`config.mk`:
```
export PLATFORM = ihp-sg13g2
export DESIGN_NAME = cnt_multi_ctrl
export DESIGN_NICKNAME = d
export VERILOG_FILES = /design/src/rtl/cnt_multi_ctrl.sv
export SDC_FILE = /design/constraint.sdc
export NUM_CORES = 1
export LEC_CHECK = 0
export BUFFER_PORTS_ARGS = -buffer_cell sg13g2_buf_2
export CORE_MARGIN = 30
export CORE_UTILIZATION = 50
export CTS_CLUSTER_DIAMETER = 50
export DETAILED_ROUTE_END_ITERATION = 12
export MAX_ROUTING_LAYER = Metal4
export PLACE_DENSITY = 0.71
export SLEW_MARGIN = 10
export SYNTH_ARGS = -nofsm -noshare
export SYNTH_HDL_FRONTEND = slang
export SYNTH_SLANG_ARGS = --single-unit
```
`constraint.sdc`:
```
create_clock -name clk_i -period 2.1 [get_ports clk_i]
set_input_delay 0.21 -clock clk_i [delete_from_list [all_inputs] [get_ports clk_i]]
set_output_delay 0.21 -clock clk_i [all_outputs]
set_load 0.005 [all_outputs]
```
`src/rtl/cnt_multi_ctrl.sv`:
```
// ============================================================================
// cnt_multi_ctrl : N-channel threshold counters with memory-mapped CSRs
// Rev 1.0
// ============================================================================
`default_nettype none

module cnt_multi_ctrl #(
  parameter int NCH    = 4,
  parameter int WIDTH  = 32,
  parameter int ADDR_W = 8
) (
  input  logic                 clk_i,
  input  logic                 rst_ni,
  input  logic                 reg_valid_i,
  input  logic                 reg_write_i,
  input  logic [ADDR_W-1:0]    reg_addr_i,
  input  logic [31:0]          reg_wdata_i,
  input  logic [3:0]           reg_wstrb_i,
  output logic [31:0]          reg_rdata_o,
  output logic                 reg_ready_o,
  output logic                 reg_error_o,
  output logic [NCH*WIDTH-1:0] cnt_value_o,
  output logic [NCH-1:0]       tc_pulse_o,
  output logic                 irq_o
);

  localparam int              WA         = ADDR_W - 2;
  localparam logic [WA-1:0]   IRQ_WORD   = WA'(4 * NCH);
  localparam logic [1:0]      OFF_CTRL   = 2'd0;
  localparam logic [1:0]      OFF_THR    = 2'd1;
  localparam logic [1:0]      OFF_VALUE  = 2'd2;
  localparam logic [1:0]      OFF_STATUS = 2'd3;

  logic [NCH-1:0][WIDTH-1:0] value_q, value_d, thr_q, thr_d;
  logic [NCH-1:0] en_q, en_d, os_q, os_d, ie_q, ie_d, tc_q, tc_d, pulse_q, pulse_d;

  logic [WA-1:0]  w_word;
  logic [1:0]     w_off;
  logic           w_in_ch, w_is_irq, w_wr;
  logic [NCH-1:0] w_sel, w_ctrl_wr, w_thr_wr, w_w1c, w_hit;

  assign w_word   = reg_addr_i[ADDR_W-1:2];
  assign w_off    = w_word[1:0];
  assign w_in_ch  = (w_word < IRQ_WORD);
  assign w_is_irq = (w_word == IRQ_WORD);
  assign w_wr     = reg_valid_i & reg_write_i;

  always_comb begin
    for (int c = 0; c < NCH; c++) begin
      w_sel[c]     = w_in_ch && (w_word[WA-1:2] == (WA-2)'(c));
      w_ctrl_wr[c] = w_wr && w_sel[c] && (w_off == OFF_CTRL) && reg_wstrb_i[0];
      w_thr_wr[c]  = w_wr && w_sel[c] && (w_off == OFF_THR);
      w_w1c[c]     = w_wr && w_sel[c] && (w_off == OFF_STATUS) && reg_wstrb_i[0] && reg_wdata_i[0];
      w_hit[c]     = en_q[c] && (value_q[c] == thr_q[c]);
    end
  end

  always_comb begin
    value_d = value_q;
    thr_d   = thr_q;
    en_d    = en_q;
    os_d    = os_q;
    ie_d    = ie_q;
    tc_d    = tc_q;
    pulse_d = '0;
    for (int c = 0; c < NCH; c++) begin
      for (int i = 0; i < WIDTH; i++) begin
        if (w_thr_wr[c] && reg_wstrb_i[i/8]) thr_d[c][i] = reg_wdata_i[i];
      end
      if (w_ctrl_wr[c] && reg_wdata_i[1]) begin
        value_d[c] = '0;
        tc_d[c]    = 1'b0;
      end else begin
        pulse_d[c] = w_hit[c];
        if (w_hit[c]) begin
          // A terminal count sets TC even if software clears it in the same cycle
          tc_d[c] = 1'b1;
          if (os_q[c]) en_d[c] = 1'b0;
          else         value_d[c] = '0;
        end else begin
          if (w_w1c[c]) tc_d[c] = 1'b0;
          if (en_q[c])  value_d[c] = value_q[c] + WIDTH'(1);
        end
      end
      // Applied last so a software CTRL write overrides the one-shot auto-disable
      if (w_ctrl_wr[c]) begin
        en_d[c] = reg_wdata_i[0];
        os_d[c] = reg_wdata_i[2];
        ie_d[c] = reg_wdata_i[3];
      end
    end
  end

  always_comb begin
    reg_rdata_o = '0;
    reg_error_o = 1'b0;
    if (reg_valid_i) begin
      if (w_in_ch) begin
        for (int c = 0; c < NCH; c++) begin
          if (w_sel[c]) begin
            case (w_off)
              OFF_CTRL:  reg_rdata_o = {28'd0, ie_q[c], os_q[c], 1'b0, en_q[c]};
              OFF_THR:   reg_rdata_o = 32'(thr_q[c]);
              OFF_VALUE: reg_rdata_o = 32'(value_q[c]);
              default:   reg_rdata_o = {31'd0, tc_q[c]};
            endcase
          end
        end
      end else if (w_is_irq) begin
        reg_rdata_o = 32'(tc_q & ie_q);
      end else begin
        reg_error_o = 1'b1;
      end
    end
  end

  always_ff @(posedge clk_i or negedge rst_ni) begin
    if (!rst_ni) begin
      value_q <= '0;
      thr_q   <= '1;
      en_q    <= '0;
      os_q    <= '0;
      ie_q    <= '0;
      tc_q    <= '0;
      pulse_q <= '0;
    end else begin
      value_q <= value_d;
      thr_q   <= thr_d;
      en_q    <= en_d;
      os_q    <= os_d;
      ie_q    <= ie_d;
      tc_q    <= tc_d;
      pulse_q <= pulse_d;
    end
  end

  assign cnt_value_o = value_q;
  assign tc_pulse_o  = pulse_q;
  assign irq_o       = |(tc_q & ie_q);
  assign reg_ready_o = 1'b1;

endmodule

`default_nettype wire
```
# Yosys cells after proc, flatten, opt, wreduce, memory -nomap -nowiden
# Index checks and enable logic that the tools add are counted.
totals:
  register_bits: 276
  input_bits: 48
  output_inout_bits: 167
  elab_cells: 209
classes:
  n_addsub: 4
  n_lt_le_gt_ge: 1
  eq_ne: 19
  muxes: 62
  bitwise_logic: 3
  reduce_logical: 83
op_table:
  columns: ["op", "n"]
  rows:
  - ["2-to-1 mux 32 bit", 22]
  - ["one-hot mux 32 bit (3 select lines)", 4]
  - ["adder 32 x 1 -> 32 bit (second input constant)", 4]
  - ["== test 32 bit", 4]
  - ["logical AND 1 bit", 56]
  - ["2-to-1 mux 1 bit", 35]
  - ["nonzero test 3 bit", 8]
  - ["nonzero test 2 bit", 8]
  - ["!= test 3 x 2 -> 1 bit (second input constant)", 4]
  - ["AND reduction 3 bit", 4]
  - ["AND 4 bit", 2]
  - ["== test 4 x 2 -> 1 bit (second input constant)", 2]
  - ["!= test 2 bit (second input constant)", 4]
  - ["AND reduction 2 bit", 4]
  - ["== test 6 x 5 -> 1 bit (second input constant)", 1]
  - ["< comparator 6 x 5 -> 1 bit (second input constant)", 1]
  - ["== test 2 bit (second input constant)", 2]
  - ["== test 4 x 1 -> 1 bit (second input constant)", 1]
  - ["zero test 4 bit", 1]
  - ["2-to-1 mux 4 bit", 1]
  - ["OR reduction 4 bit", 1]
  - ["== test 2 x 1 -> 1 bit (second input constant)", 1]
  - ["zero test 2 bit", 1]
  - ["AND 1 bit", 1]

# Depth between registers and ports, before layout
# Gate-level depths: netlist of the first run.
logic_depth:
  ltp_word: 9
  depth_mapped: 13
  mapped_depth_nobuf: 7

# Least setup slack after synthesis of the first run
# Ideal clock, no wire load.
synth_timing:
  path_kind: "reg2reg"
  from: "reg value_q (netlist bit cnt_value_o[69])"
  to: "reg value_q (netlist bit cnt_value_o[86])"
  setup_time_ps: 122
  arrival_time_ps: 1449
  required_ps: 1978
  path_slack_ps: 530
  path_stages_with_launch: 12
  n_path_buf: 4
  synth_period_minus_slack_ps: 1570
  cell_sequence: "dfrbpq_1 -> buf_4 -> and4_1 -> buf_2 -> and2_1 -> and4_1 -> buf_2 -> and3_1 -> buf_2 -> nand2_1 -> nor4_1 -> mux2_1"
synth_between:
  elab_chain_len: 4
  word_cells_on_any_way: 9
  classes_between: "add/sub: 1; eq/ne: 2; mux: 3; reduce/logical: 3"
synth_lines:
  columns: ["element", "line", "rtl"]
  rows:
  - ["start: declaration", "34", "logic [NCH-1:0][WIDTH-1:0] value_q, value_d, thr_q, thr_d;"]
  - ["start signal: assignment", "127", "value_q <= value_d;"]
  - ["adder 32 x 1 -> 32 bit or == test 32 bit (tied branches)", "82, 54", null]
  - ["2-to-1 mux 32 bit or logical AND 1 bit (tied branches)", "82, 54", null]
  - ["2-to-1 mux 32 bit, or another cell as far along", "75", "if (w_hit[c]) begin"]
  - ["2-to-1 mux 32 bit or AND reduction 2 bit (tied branches)", null, null]
# Parallel ways exist; a longest one is shown, timed or not. The select of a mux whose other input is x is not followed.
# A chain may end at the register's enable or synchronous reset.

# Final worst setup path of the first run
layout_timing:
  from: "reg value_q (netlist bit cnt_value_o[1])"
  to: "reg value_q (netlist bit cnt_value_o[15])"
# Same word-level chain as after synthesis.

==> flow_metrics.py, run 1 <==
metrics = {
    "outcome": {
        "status": "finished clean",
    },
    "die": {
        "floorplan.die_area_um2": 101000,
        "tap_cells": 0,
        "die_w_um": 317,
        "ios": 215,
        "initial_core_util": 0.502,
        "die_h_um": 317,
        "placement_rows": 68,
        "core_um2": 66000,
    },
    "detailed_routing": {
        "drt_wl_total_mm": 96.3,
        "dr.pass1.iters": 5,
        "ant_nets": 0,
        "vias": 18400,
        "wl_metal3_mm": 42.5,
        "wl_metal4_mm": 9.23,
        "wire_per_inst_um": 37.8,
        "metal2_length_mm": 44.6,
        "drt_iter0_markers": 1802,
        "drc": 0,
        "viasPerCell": 7.23,
    },
    "cts": {
        "ctsHoldBuffers": 0,
        "cts_tree": "built",
        "path_clk_slew_ns": 0.03,
        "cts_resized": 0,
        "cts.sinks": 276,
        "clkLatencyLatePin_ns": 0.34,
        "cts_buffer_depth": 3,
        "cts_made_buffers": 55,
        "cts_root_buf": "buf_8",
        "cts_setup_buffers": 0,
        "h-tree-depth": 3,
    },
    "worst_setup_path": {
        "worstPathArrival_ns": 2.18,
        "criticalPathCategory": "reg -> reg",
        "crit_path_frequent_cell": "nand4_1",
        "crit_fanout": 6,
        "cp-start-kind": "flop",
        "cp_data_required_time_ns": 2.31,
        "endpoint_kind": "flop",
        "crit_chain": "and4_1 -> nand4_1 -> nor2_2 -> nand4_1 -> nor3_1 -> xnor2_1 -> nor2b_1",
        "r2r_setup_slack_ns": 0.13,
        "cp_slowest_stage_delay_ns": 0.37,
        "slowest_stage": "nand4_1",
    },
    "global_route": {
        "grt_util_all_layers": 0.167,
        "grt_max_degree": 9,
        "busiest_layer": "Metal2",
        "grt_use_metal2": 0.294,
        "grt_pass1_wl_mm": 139,
        "use_metal4": 0.0128,
        "grtUsagemetal3": 0.188,
        "antenna_found_initial": 0,
        "grt_pass1_vias": 17400,
        "grt_overflow_total": 0,
    },
    "sta": {
        "tightestPinTransition_ns": 0.513,
        "drv_fanout": 0,
        "finClkSkew_ns": 0.0163,
        "fin_crit_sh": 0.938,
        "setup_viol": 0,
        "fmax_mhz": 508,
        "whs_ns": 0.100,
        "relSlewSlack": 0.795,
        "rsz0062_at_grt": "false",
        "hold_viol": 0,
        "min_period_ns": 1.97,
        "slew_viol_final": 0,
        "fin_ws_ns": 0.131,
        "fin_tns_setup_ns": 0,
    },
    "synth": {
        "synth_cell_types": 36,
        "yosysTopAreaCellShare": 0.408,
        "yosysSeqAreaShare": 0.408,
        "synthTopCellsByArea": "dfrbpq_1 (41%), o21ai_1 (9.4%), nand2_1 (7.6%)",
        "avgSynthCellArea_um2": 14.6,
        "syn_nets": 2308,
        "yosys_warnings": 1,
        "synthesis.area_um2": 33100,
        "ys_seq_elements": 276,
        "synth_cells": 2260,
        "yosys.area.top_type": "dfrbpq_1",
    },
    "finish": {
        "final_layout_size_suffix_gt1_frac": 0.134,
        "diodes": 0,
        "mostFrequentLayoutCells": "nand2_1 (348), o21ai_1 (344), buf_1 (291)",
        "layout_commonest_cell": "nand2_1",
        "fin_cells": 2546,
        "fin_nets": 2561,
        "areaGrowthSynthToFinish_pct": 11.6,
    },
    "placed_design": {
        "dp.cells": 2456,
        "dp_hpwl_mm": 79.3,
        "dp_slack_ns": 0.175,
        "numPortBuffers": 211,
        "place_congestion": 0.808,
    },
    "flow_run": {
        "cap_violations": 0,
    },
    "worst_hold_path": {
        "hold_class": "in -> reg",
    },
    "power_and_ir_drop": {
        "vdd_drop_max_v": 0.0199,
        "p_per_area_nw_per_um2": 442,
        "p_leak_nw": 2030,
    },
}
## worst paths after layout
| path | from | end | cells after the start |
|---|---|---|---|
| max | cnt_value_o[1]$_DFFE_PN0P_ | cnt_value_o[15]$_DFFE_PN0P_ | 7 |
| min | reg_wdata_i[22] | thr_q[118]$_DFFE_PN1P_ | 2 |
| max reg2reg | cnt_value_o[1]$_DFFE_PN0P_ | cnt_value_o[15]$_DFFE_PN0P_ | 7 |
| min reg2reg | thr_q[43]$_DFFE_PN1P_ | thr_q[43]$_DFFE_PN1P_ | 2 |
| max in group asynchronous | rst_ni | cnt_value_o[47]$_DFFE_PN0P_ | 4 |
| min in group asynchronous | rst_ni | cnt_value_o[102]$_DFFE_PN0P_ | 2 |
## registers in the layout, summed over array words and instances (netlist names)
signal       flops
tc_pulse_o       4
ie_q             4
os_q             4
en_q             4
cnt_value_o    128
tc_q             4
thr_q          128
## metrics by stage
stage	total power (W)	cell area, µm²	util
final	0.0163	36900	0.560
after detailed placement	0.0103	34100	0.516
after global routing	0.0167	36900	0.560
after global placement	0.0102	34100	0.516
after CTS	0.0163	36900	0.560
after floorplan	0.00945	33100	-
## report_power, final
part / internal [W] / switching (W)
clock network: 0.00412 / 0.00191
registers: 0.00772 / 0.000457
logic: 0.000819 / 0.00129
total: 0.0127 / 0.00366
## cell families (layout without fill, tap and decap cells)
| group | after synthesis | in the layout | synth area share |
|---|---|---|---|
| buffers and inverters | 382 | 668 | 0.110 |
| multiplexers | 28 | 28 | 0.0178 |
| AND/OR/NAND/NOR | 866 | 866 | 0.237 |
| other | 1 | 1 | 0.000219 |
| flip-flops | 276 | 276 | 0.408 |
| AO/OA/AOI/OAI | 564 | 564 | 0.164 |
| XOR/XNOR | 143 | 143 | 0.0627 |
## worst max-delay path, delay by kind of cell, from the launching register on
kind | cells | cell delay [ns]
DFF | 1 | 0.27
xor gates and xnor gates | 1 | 0.13
and+or+nand+nor | 6 | 1.45
## final cells by class
| type | count | area, µm² |
|---|---|---|
| clock buffers | 67 | 2690 |
| clock inverters | 23 | 167 |
| fillers | 3632 | 29100 |
| inverters | 55 | 299 |
| multi-input cells | 1601 | 15900 |
| flip-flops and latches | 276 | 13500 |
| tie cells | 1 | 7.26 |
| repair buffers | 523 | 4310 |
## layer usage
layer / up-vias / share of wire
Metal4: 0 / 0.096
Metal3: 1108 / 0.44
Metal5: - / 0
Metal1: 8515 / -
Metal2: 8794 / 0.46
## synth_stat cells, drive strengths merged
library cell and n:
a21o 35, a21oi 101, a221oi 7, a22oi 77, and2 29, and3 20, and4 23, buf 327
dfrbpq 276, inv 55, mux2 24, mux4 4, nand2 350, nand2b 29, nand3 76, nand3b 10
nand4 80, nor2 94, nor2b 10, nor3 50, nor4 47, o21ai 344, or2 12, or3 25
or4 11, tiehi 1, xnor2 64, xor2 79
No activity file was read; power rests on OpenSTA's default activity.
==> inputs of run 2 (changes only) <==
- ABC_AREA: default -> 1
- SLEW_MARGIN: 10 -> 40
==> flow_metrics.py, run 2 <==
metrics = {
    "worst_setup_path": {
        "rr_worst_depth": 15,
        "timing.rr.start": "cnt_value_o[1]$_DFFE_PN0P_",
        "endpoint_kind": "flop",
        "r2r_setup_slack_ns": -0.20,
        "cp_data_required_time_ns": 2.30,
        "crit_family": "simple AND/OR/NAND/NOR gates",
        "worstPathArrival_ns": 2.50,
        "cp_num_cells": 15,
        "endpoint": "cnt_value_o[31]$_DFFE_PN0P_",
        "cp.buffers_inverters": 1,
        "crit_fanout": 4,
        "cp-start-kind": "flop",
        "rr_endpoint": "cnt_value_o[31]$_DFFE_PN0P_",
        "slowest_stage": "nand4_1",
        "cp_slowest_stage_delay_ns": 0.22,
        "startpoint": "cnt_value_o[1]$_DFFE_PN0P_",
        "crit_path_frequent_cell": "nand4_1",
        "criticalPathCategory": "reg -> reg",
        "crit_chain": "nand2_2 -> nor3_2 -> nand4_1 -> buf_2 -> nor3_2 -> nand4_1 -> nor3_2 -> nand4_1 -> nor3_2 -> nand4_1 -> nor3_2 -> nand4_1 -> nor2_2 -> nand4_1 -> nand2_2",
    },
    "worst_hold_path": {
        "holdPathStages": 2,
        "hold_start": "reg_wdata_i[12]",
        "hold_class": "in -> reg",
    },
    "power_and_ir_drop": {
        "comb_power_share": 0.145,
        "swShare": 0.223,
        "power_w": 0.0165,
        "p_per_area_nw_per_um2": 428,
        "vdd_drop_max_v": 0.0195,
        "p_leak_nw": 1720,
        "p_int_w": 0.0128,
        "switchingPower_w": 0.00368,
        "p_seq_frac": 0.486,
        "p_clk_frac": 0.370,
    },
    "sta": {
        "whs_ns": 0.125,
        "fmax_mhz": 436,
        "tightestPinTransition_ns": 0.480,
        "hold_viol": 0,
        "slew_viol_final": 0,
        "relSlewSlack": 0.809,
        "fin_ws_ns": -0.195,
        "min_period_ns": 2.30,
        "fin_crit_sh": 1.09,
        "finClkSkew_ns": 0.0212,
        "setup_viol": 15,
        "drv_fanout": 0,
        "rsz0062_at_grt": "true",
    },
    "detailed_routing": {
        "drt_iter0_markers": 2360,
        "viasPerCell": 6.77,
        "vias": 20200,
        "dr.pass1.iters": 6,
        "drt_wl_total_mm": 105,
        "wire_per_inst_um": 35.2,
        "drc": 0,
        "ant_nets": 0,
    },
    "die": {
        "die_h_um": 311,
        "die_w_um": 311,
        "floorplan.die_area_um2": 96600,
        "initial_core_util": 0.503,
        "core_um2": 62500,
        "ios": 215,
        "tap_cells": 0,
        "placement_rows": 66,
    },
    "synth": {
        "yosys_warnings": 1,
        "yosysSeqAreaShare": 0.430,
        "yosys.area.top_type": "dfrbpq_1",
        "avgSynthCellArea_um2": 12.9,
        "synth_ff_type": "dfrbpq_1",
        "synthTopCellsByCount": "nand2_1 (422), inv_1 (318), nor2_1 (302), dfrbpq_1 (276), o21ai_1 (253)",
        "synth.most_common_cell": "nand2_1",
        "ys_seq_elements": 276,
        "synthesis.area_um2": 31500,
        "synth_cell_types": 34,
        "synthTopCellsByArea": "dfrbpq_1 (43%), nand2_1 (9.7%), o21ai_1 (7.3%)",
        "syn_nets": 2486,
        "synth_cells": 2438,
        "yosysTopAreaCellShare": 0.430,
    },
    "global_route": {
        "grt_max_degree": 9,
        "grt_overflow_total": 0,
        "grt_pass1_vias": 18600,
        "grt_util_all_layers": 0.187,
        "grt_use_metal2": 0.328,
        "grtUsagemetal3": 0.214,
        "antenna_found_initial": 0,
        "busiest_layer": "Metal2",
        "grt_pass1_wl_mm": 148,
        "use_metal4": 0.0107,
    },
    "flow_run": {
        "cap_violations": 0,
    },
    "finish": {
        "mostFrequentLayoutCells": "buf_1 (427), nand2_1 (396), inv_1 (315)",
        "fin_nets": 2999,
        "final_layout_size_suffix_gt1_frac": 0.159,
        "filler_cell_count": 3358,
        "areaGrowthSynthToFinish_pct": 22.4,
        "layout_commonest_cell": "buf_1",
        "diodes": 0,
        "final_area_um2": 38500,
    },
    "cts": {
        "h-tree-depth": 3,
        "clkLatencyLatePin_ns": 0.34,
        "cts.sinks": 276,
        "path_clk_slew_ns": 0.03,
        "cts_tree": "built",
        "cts_buffer_depth": 3,
        "cts_root_buf": "buf_8",
        "cts_made_buffers": 52,
    },
    "outcome": {
        "violations": "negative setup slack",
        "status": "finished, violations left",
    },
    "placed_design": {
        "place_congestion": 0.758,
        "dp_hpwl_mm": 83.0,
        "placed_cell_area_um2": 34100,
        "numPortBuffers": 211,
    },
}
-- run 2: worst min path at each step --
stage               slack [ns]                     to
finish                    0.13  thr_q[76]$_DFFE_PN1P_
global route              0.08  thr_q[44]$_DFFE_PN1P_
CTS                       0.09  thr_q[44]$_DFFE_PN1P_
detailed placement        0.29  thr_q[20]$_DFFE_PN1P_
global placement          0.29  thr_q[25]$_DFFE_PN1P_
floorplan                 0.28    ie_q[2]$_DFFE_PN0P_
-- run 2: stage by stage --
stage                     instances   util  setup WS (ns)  TNS, ns
final                          2979  0.616         -0.195    -1.62
after global routing           2979  0.616         -0.382    -4.66
after CTS                      2952  0.606        -0.0327   -0.152
after detailed placement       2754  0.545         -0.136    -1.04
after global placement         2754  0.545        -0.0726   -0.338
after floorplan                2438      -        -0.0128  -0.0128
-- run 2: routing by layer --
metal	wire length (µm)	vias to the layer above
Metal1	-	9279
Metal2	46500	9440
Metal3	46400	1443
Metal4	12000	0
Metal5	0	-
-- run 2: area by class of cell --
type | count | area (µm²) | share of cell area
clock buffer | 68 | 2760 | 0.0716
inverter | 322 | 1780 | 0.0463
timing repair buffer | 691 | 5650 | 0.147
multi-input combinational | 1607 | 14700 | 0.381
sequential | 276 | 13500 | 0.352
clock inverter | 14 | 94.3 | 0.00245
tie | 1 | 7.26 | 0.000188
-- run 2: repair_timing --
action | in CTS | in global routing
resized for setup | 24 | 96
hold buffers | 0 | 0
pin swaps | 12 | 55
setup buffers | 116 | 80
endpoints found under the setup margin | 30 | 102
-- run 2: power by group through the flow --
stage	Clock, W	Combinational [W]	Sequential, W
after floorplan	0	0.00126	0.00794
after global placement	0	0.00209	0.00801
after detailed placement	0	0.00213	0.00803
after CTS	0.00606	0.00228	0.00798
after global routing	0.00626	0.00259	0.00802
final	0.00609	0.00238	0.00800
-- run 2: cell families (layout without fill, tap and decap cells) --
group / after synthesis / in the layout / synth area share
flip-flops: 276 / 276 / 0.430
XOR/XNOR: 34 / 34 / 0.0157
other: 1 / 1 / 0.000231
AO/OA/AOI/OAI: 460 / 460 / 0.144
AND/OR/NAND/NOR: 1113 / 1113 / 0.295
buffers and inverters: 554 / 1095 / 0.115
==> inputs of run 3 (changes only) <==
- CORE_MARGIN: 30 -> 22
- clock period: 2.1 -> 2.3 ns (I/O delays scaled with it)
==> flow_metrics.py, run 3 (synthesis gave the netlist of run 2 again) <==
metrics = {
    "outcome": {
        "status": "finished, violations left",
        "violations": "negative setup slack",
    },
    "global_route": {
        "grt_max_degree": 9,
        "antenna_found_initial": 0,
        "grt_util_all_layers": 0.201,
        "grt_pass1_vias": 17900,
        "grt_pass1_wl_mm": 140,
        "grt_overflow_total": 0,
    },
    "power_and_ir_drop": {
        "p_leak_nw": 1780,
        "p_seq_frac": 0.499,
        "comb_power_share": 0.130,
        "p_per_area_nw_per_um2": 397,
        "p_int_w": 0.0115,
        "switchingPower_w": 0.00319,
        "vdd_drop_max_v": 0.0118,
        "p_clk_frac": 0.372,
        "swShare": 0.217,
    },
    "sta": {
        "whs_ns": 0.138,
        "finClkSkew_ns": 0.0152,
        "tightestPinTransition_ns": 0.495,
        "drv_fanout": 0,
        "fin_crit_sh": 1.03,
        "relSlewSlack": 0.803,
        "slew_viol_final": 0,
        "hold_viol": 0,
        "fin_ws_ns": -0.0691,
        "min_period_ns": 2.37,
        "setup_viol": 5,
        "fmax_mhz": 422,
        "rsz0062_at_grt": "true",
    },
    "worst_setup_path": {
        "worstPathArrival_ns": 2.58,
        "crit_fanout": 3,
        "endpoint_kind": "flop",
        "crit_chain": "buf_1 -> nand3_1 -> nor3_2 -> nand4_1 -> nor3_2 -> nand4_1 -> buf_2 -> nor3_2 -> nand4_1 -> nor3_2 -> nand4_1 -> nor3_2 -> nand4_1 -> nand2_2 -> nand2_2 -> nand2_2 -> nand2_2",
        "cp_data_required_time_ns": 2.51,
        "cp-start-kind": "flop",
        "crit_family": "simple AND/OR/NAND/NOR gates",
        "criticalPathCategory": "reg -> reg",
        "slowest_stage": "nand4_1",
        "cp_slowest_stage_delay_ns": 0.20,
        "cp.buffers_inverters": 2,
    },
    "die": {
        "floorplan.die_area_um2": 86900,
        "core_um2": 62500,
        "placement_rows": 66,
        "tap_cells": 0,
        "initial_core_util": 0.503,
        "die_w_um": 295,
        "ios": 215,
        "die_h_um": 295,
    },
    "placed_design": {
        "dp.cells": 2691,
        "dp_hpwl_mm": 80.8,
        "numPortBuffers": 211,
        "place_congestion": 0.774,
    },
    "cts": {
        "cts.sinks": 276,
        "cts_root_buf": "buf_8",
        "cts_buffer_depth": 3,
        "cts_made_buffers": 52,
        "h-tree-depth": 3,
        "cts_tree": "built",
        "clkLatencyLatePin_ns": 0.34,
        "path_clk_slew_ns": 0.03,
        "ctsHoldBuffers": 0,
    },
    "detailed_routing": {
        "drt_wl_total_mm": 100,
        "wire_per_inst_um": 35.4,
        "vias": 19500,
        "drc": 0,
        "viasPerCell": 6.91,
        "drt_iter0_markers": 2258,
        "dr.pass1.iters": 5,
        "ant_nets": 0,
    },
    "worst_hold_path": {
        "hold_class": "in -> reg",
    },
    "flow_run": {
        "cap_violations": 0,
    },
    "finish": {
        "diodes": 0,
        "areaGrowthSynthToFinish_pct": 17.7,
        "fin_cells": 2829,
        "fin_nets": 2851,
        "mostFrequentLayoutCells": "nand2_1 (405), inv_1 (320), buf_1 (300)",
        "layout_commonest_cell": "nand2_1",
        "final_layout_size_suffix_gt1_frac": 0.147,
    },
}
[run 3: changes by cell type in the layout (fill, tap and decap cells not counted), moves of 7 or more]
cell,previous run,this run
inv_2,18,11
buf_2,249,239
buf_8,23,16
nand2_2,41,32
buf_1,427,300
nand2_1,396,405
[run 3: area by class of cell]
class	instances	area, µm²
timing repair buffer	543	4410
clock inverter	13	87.1
fill	3500	25500
inverter	322	1780
clock buffer	67	2710
tie	1	7.26
multi-input combinational	1607	14500
sequential	276	13500
[run 3: power by group through the flow]
stage          Combinational [W]  Sequential, W  Clock, W
4_1_cts                  0.00182        0.00731   0.00543
6_report                 0.00191        0.00733   0.00546
3_5_place_dp             0.00180        0.00736         0
3_3_place_gp             0.00177        0.00735         0
2_1_floorplan            0.00115        0.00725         0
5_1_grt                  0.00208        0.00736   0.00562
[run 3: path summary, 6_finish.rpt]
check	start	endpoint	slack [ns]	depth (start not counted)
worst max-delay path	cnt_value_o[1]$_DFFE_PN0P_	cnt_value_o[31]$_DFFE_PN0P_	-0.07	17
worst min-delay path	reg_wdata_i[12]	thr_q[44]$_DFFE_PN1P_	0.14	2
worst max register to register	cnt_value_o[1]$_DFFE_PN0P_	cnt_value_o[31]$_DFFE_PN0P_	-0.07	17
worst min register to register	thr_q[117]$_DFFE_PN1P_	thr_q[117]$_DFFE_PN1P_	0.31	2
max in group asynchronous	rst_ni	cnt_value_o[23]$_DFFE_PN0P_	1.34	5
min in group asynchronous	rst_ni	cnt_value_o[50]$_DFFE_PN0P_	0.21	1
[run 3: per-layer routing]
metal / up-vias / routed length, µm / track usage
Metal3: 1506 / 45400 / 0.237
Metal1: 8979 / - / -
Metal4: 0 / 11900 / 0.0117
Metal2: 9059 / 42900 / 0.344
Metal5: - / 0 / -
[run 3: per-stage QoR]
| stage | utilization | worst slack (ns) | power, W | cell area (µm²) | TNS, ns |
|---|---|---|---|---|---|
| 3_5_place_dp | 0.537 | -0.00608 | 0.00916 | 33600 | -0.00608 |
| 2_1_floorplan | - | 0.150 | 0.00840 | 31500 | 0 |
| 4_1_cts | 0.583 | 0.0115 | 0.0146 | 36400 | 0 |
| 3_3_place_gp | 0.537 | 0.0868 | 0.00912 | 33600 | 0 |
| 6_report | 0.592 | -0.0691 | 0.0147 | 37000 | -0.139 |
| 5_1_grt | 0.592 | -0.197 | 0.0151 | 37000 | -1.65 |
[run 3: timing repair]
action	in CTS	in global routing
pin swaps	2	37
resized for setup	4	56
setup buffers	1	57
endpoints found under the setup margin	2	76
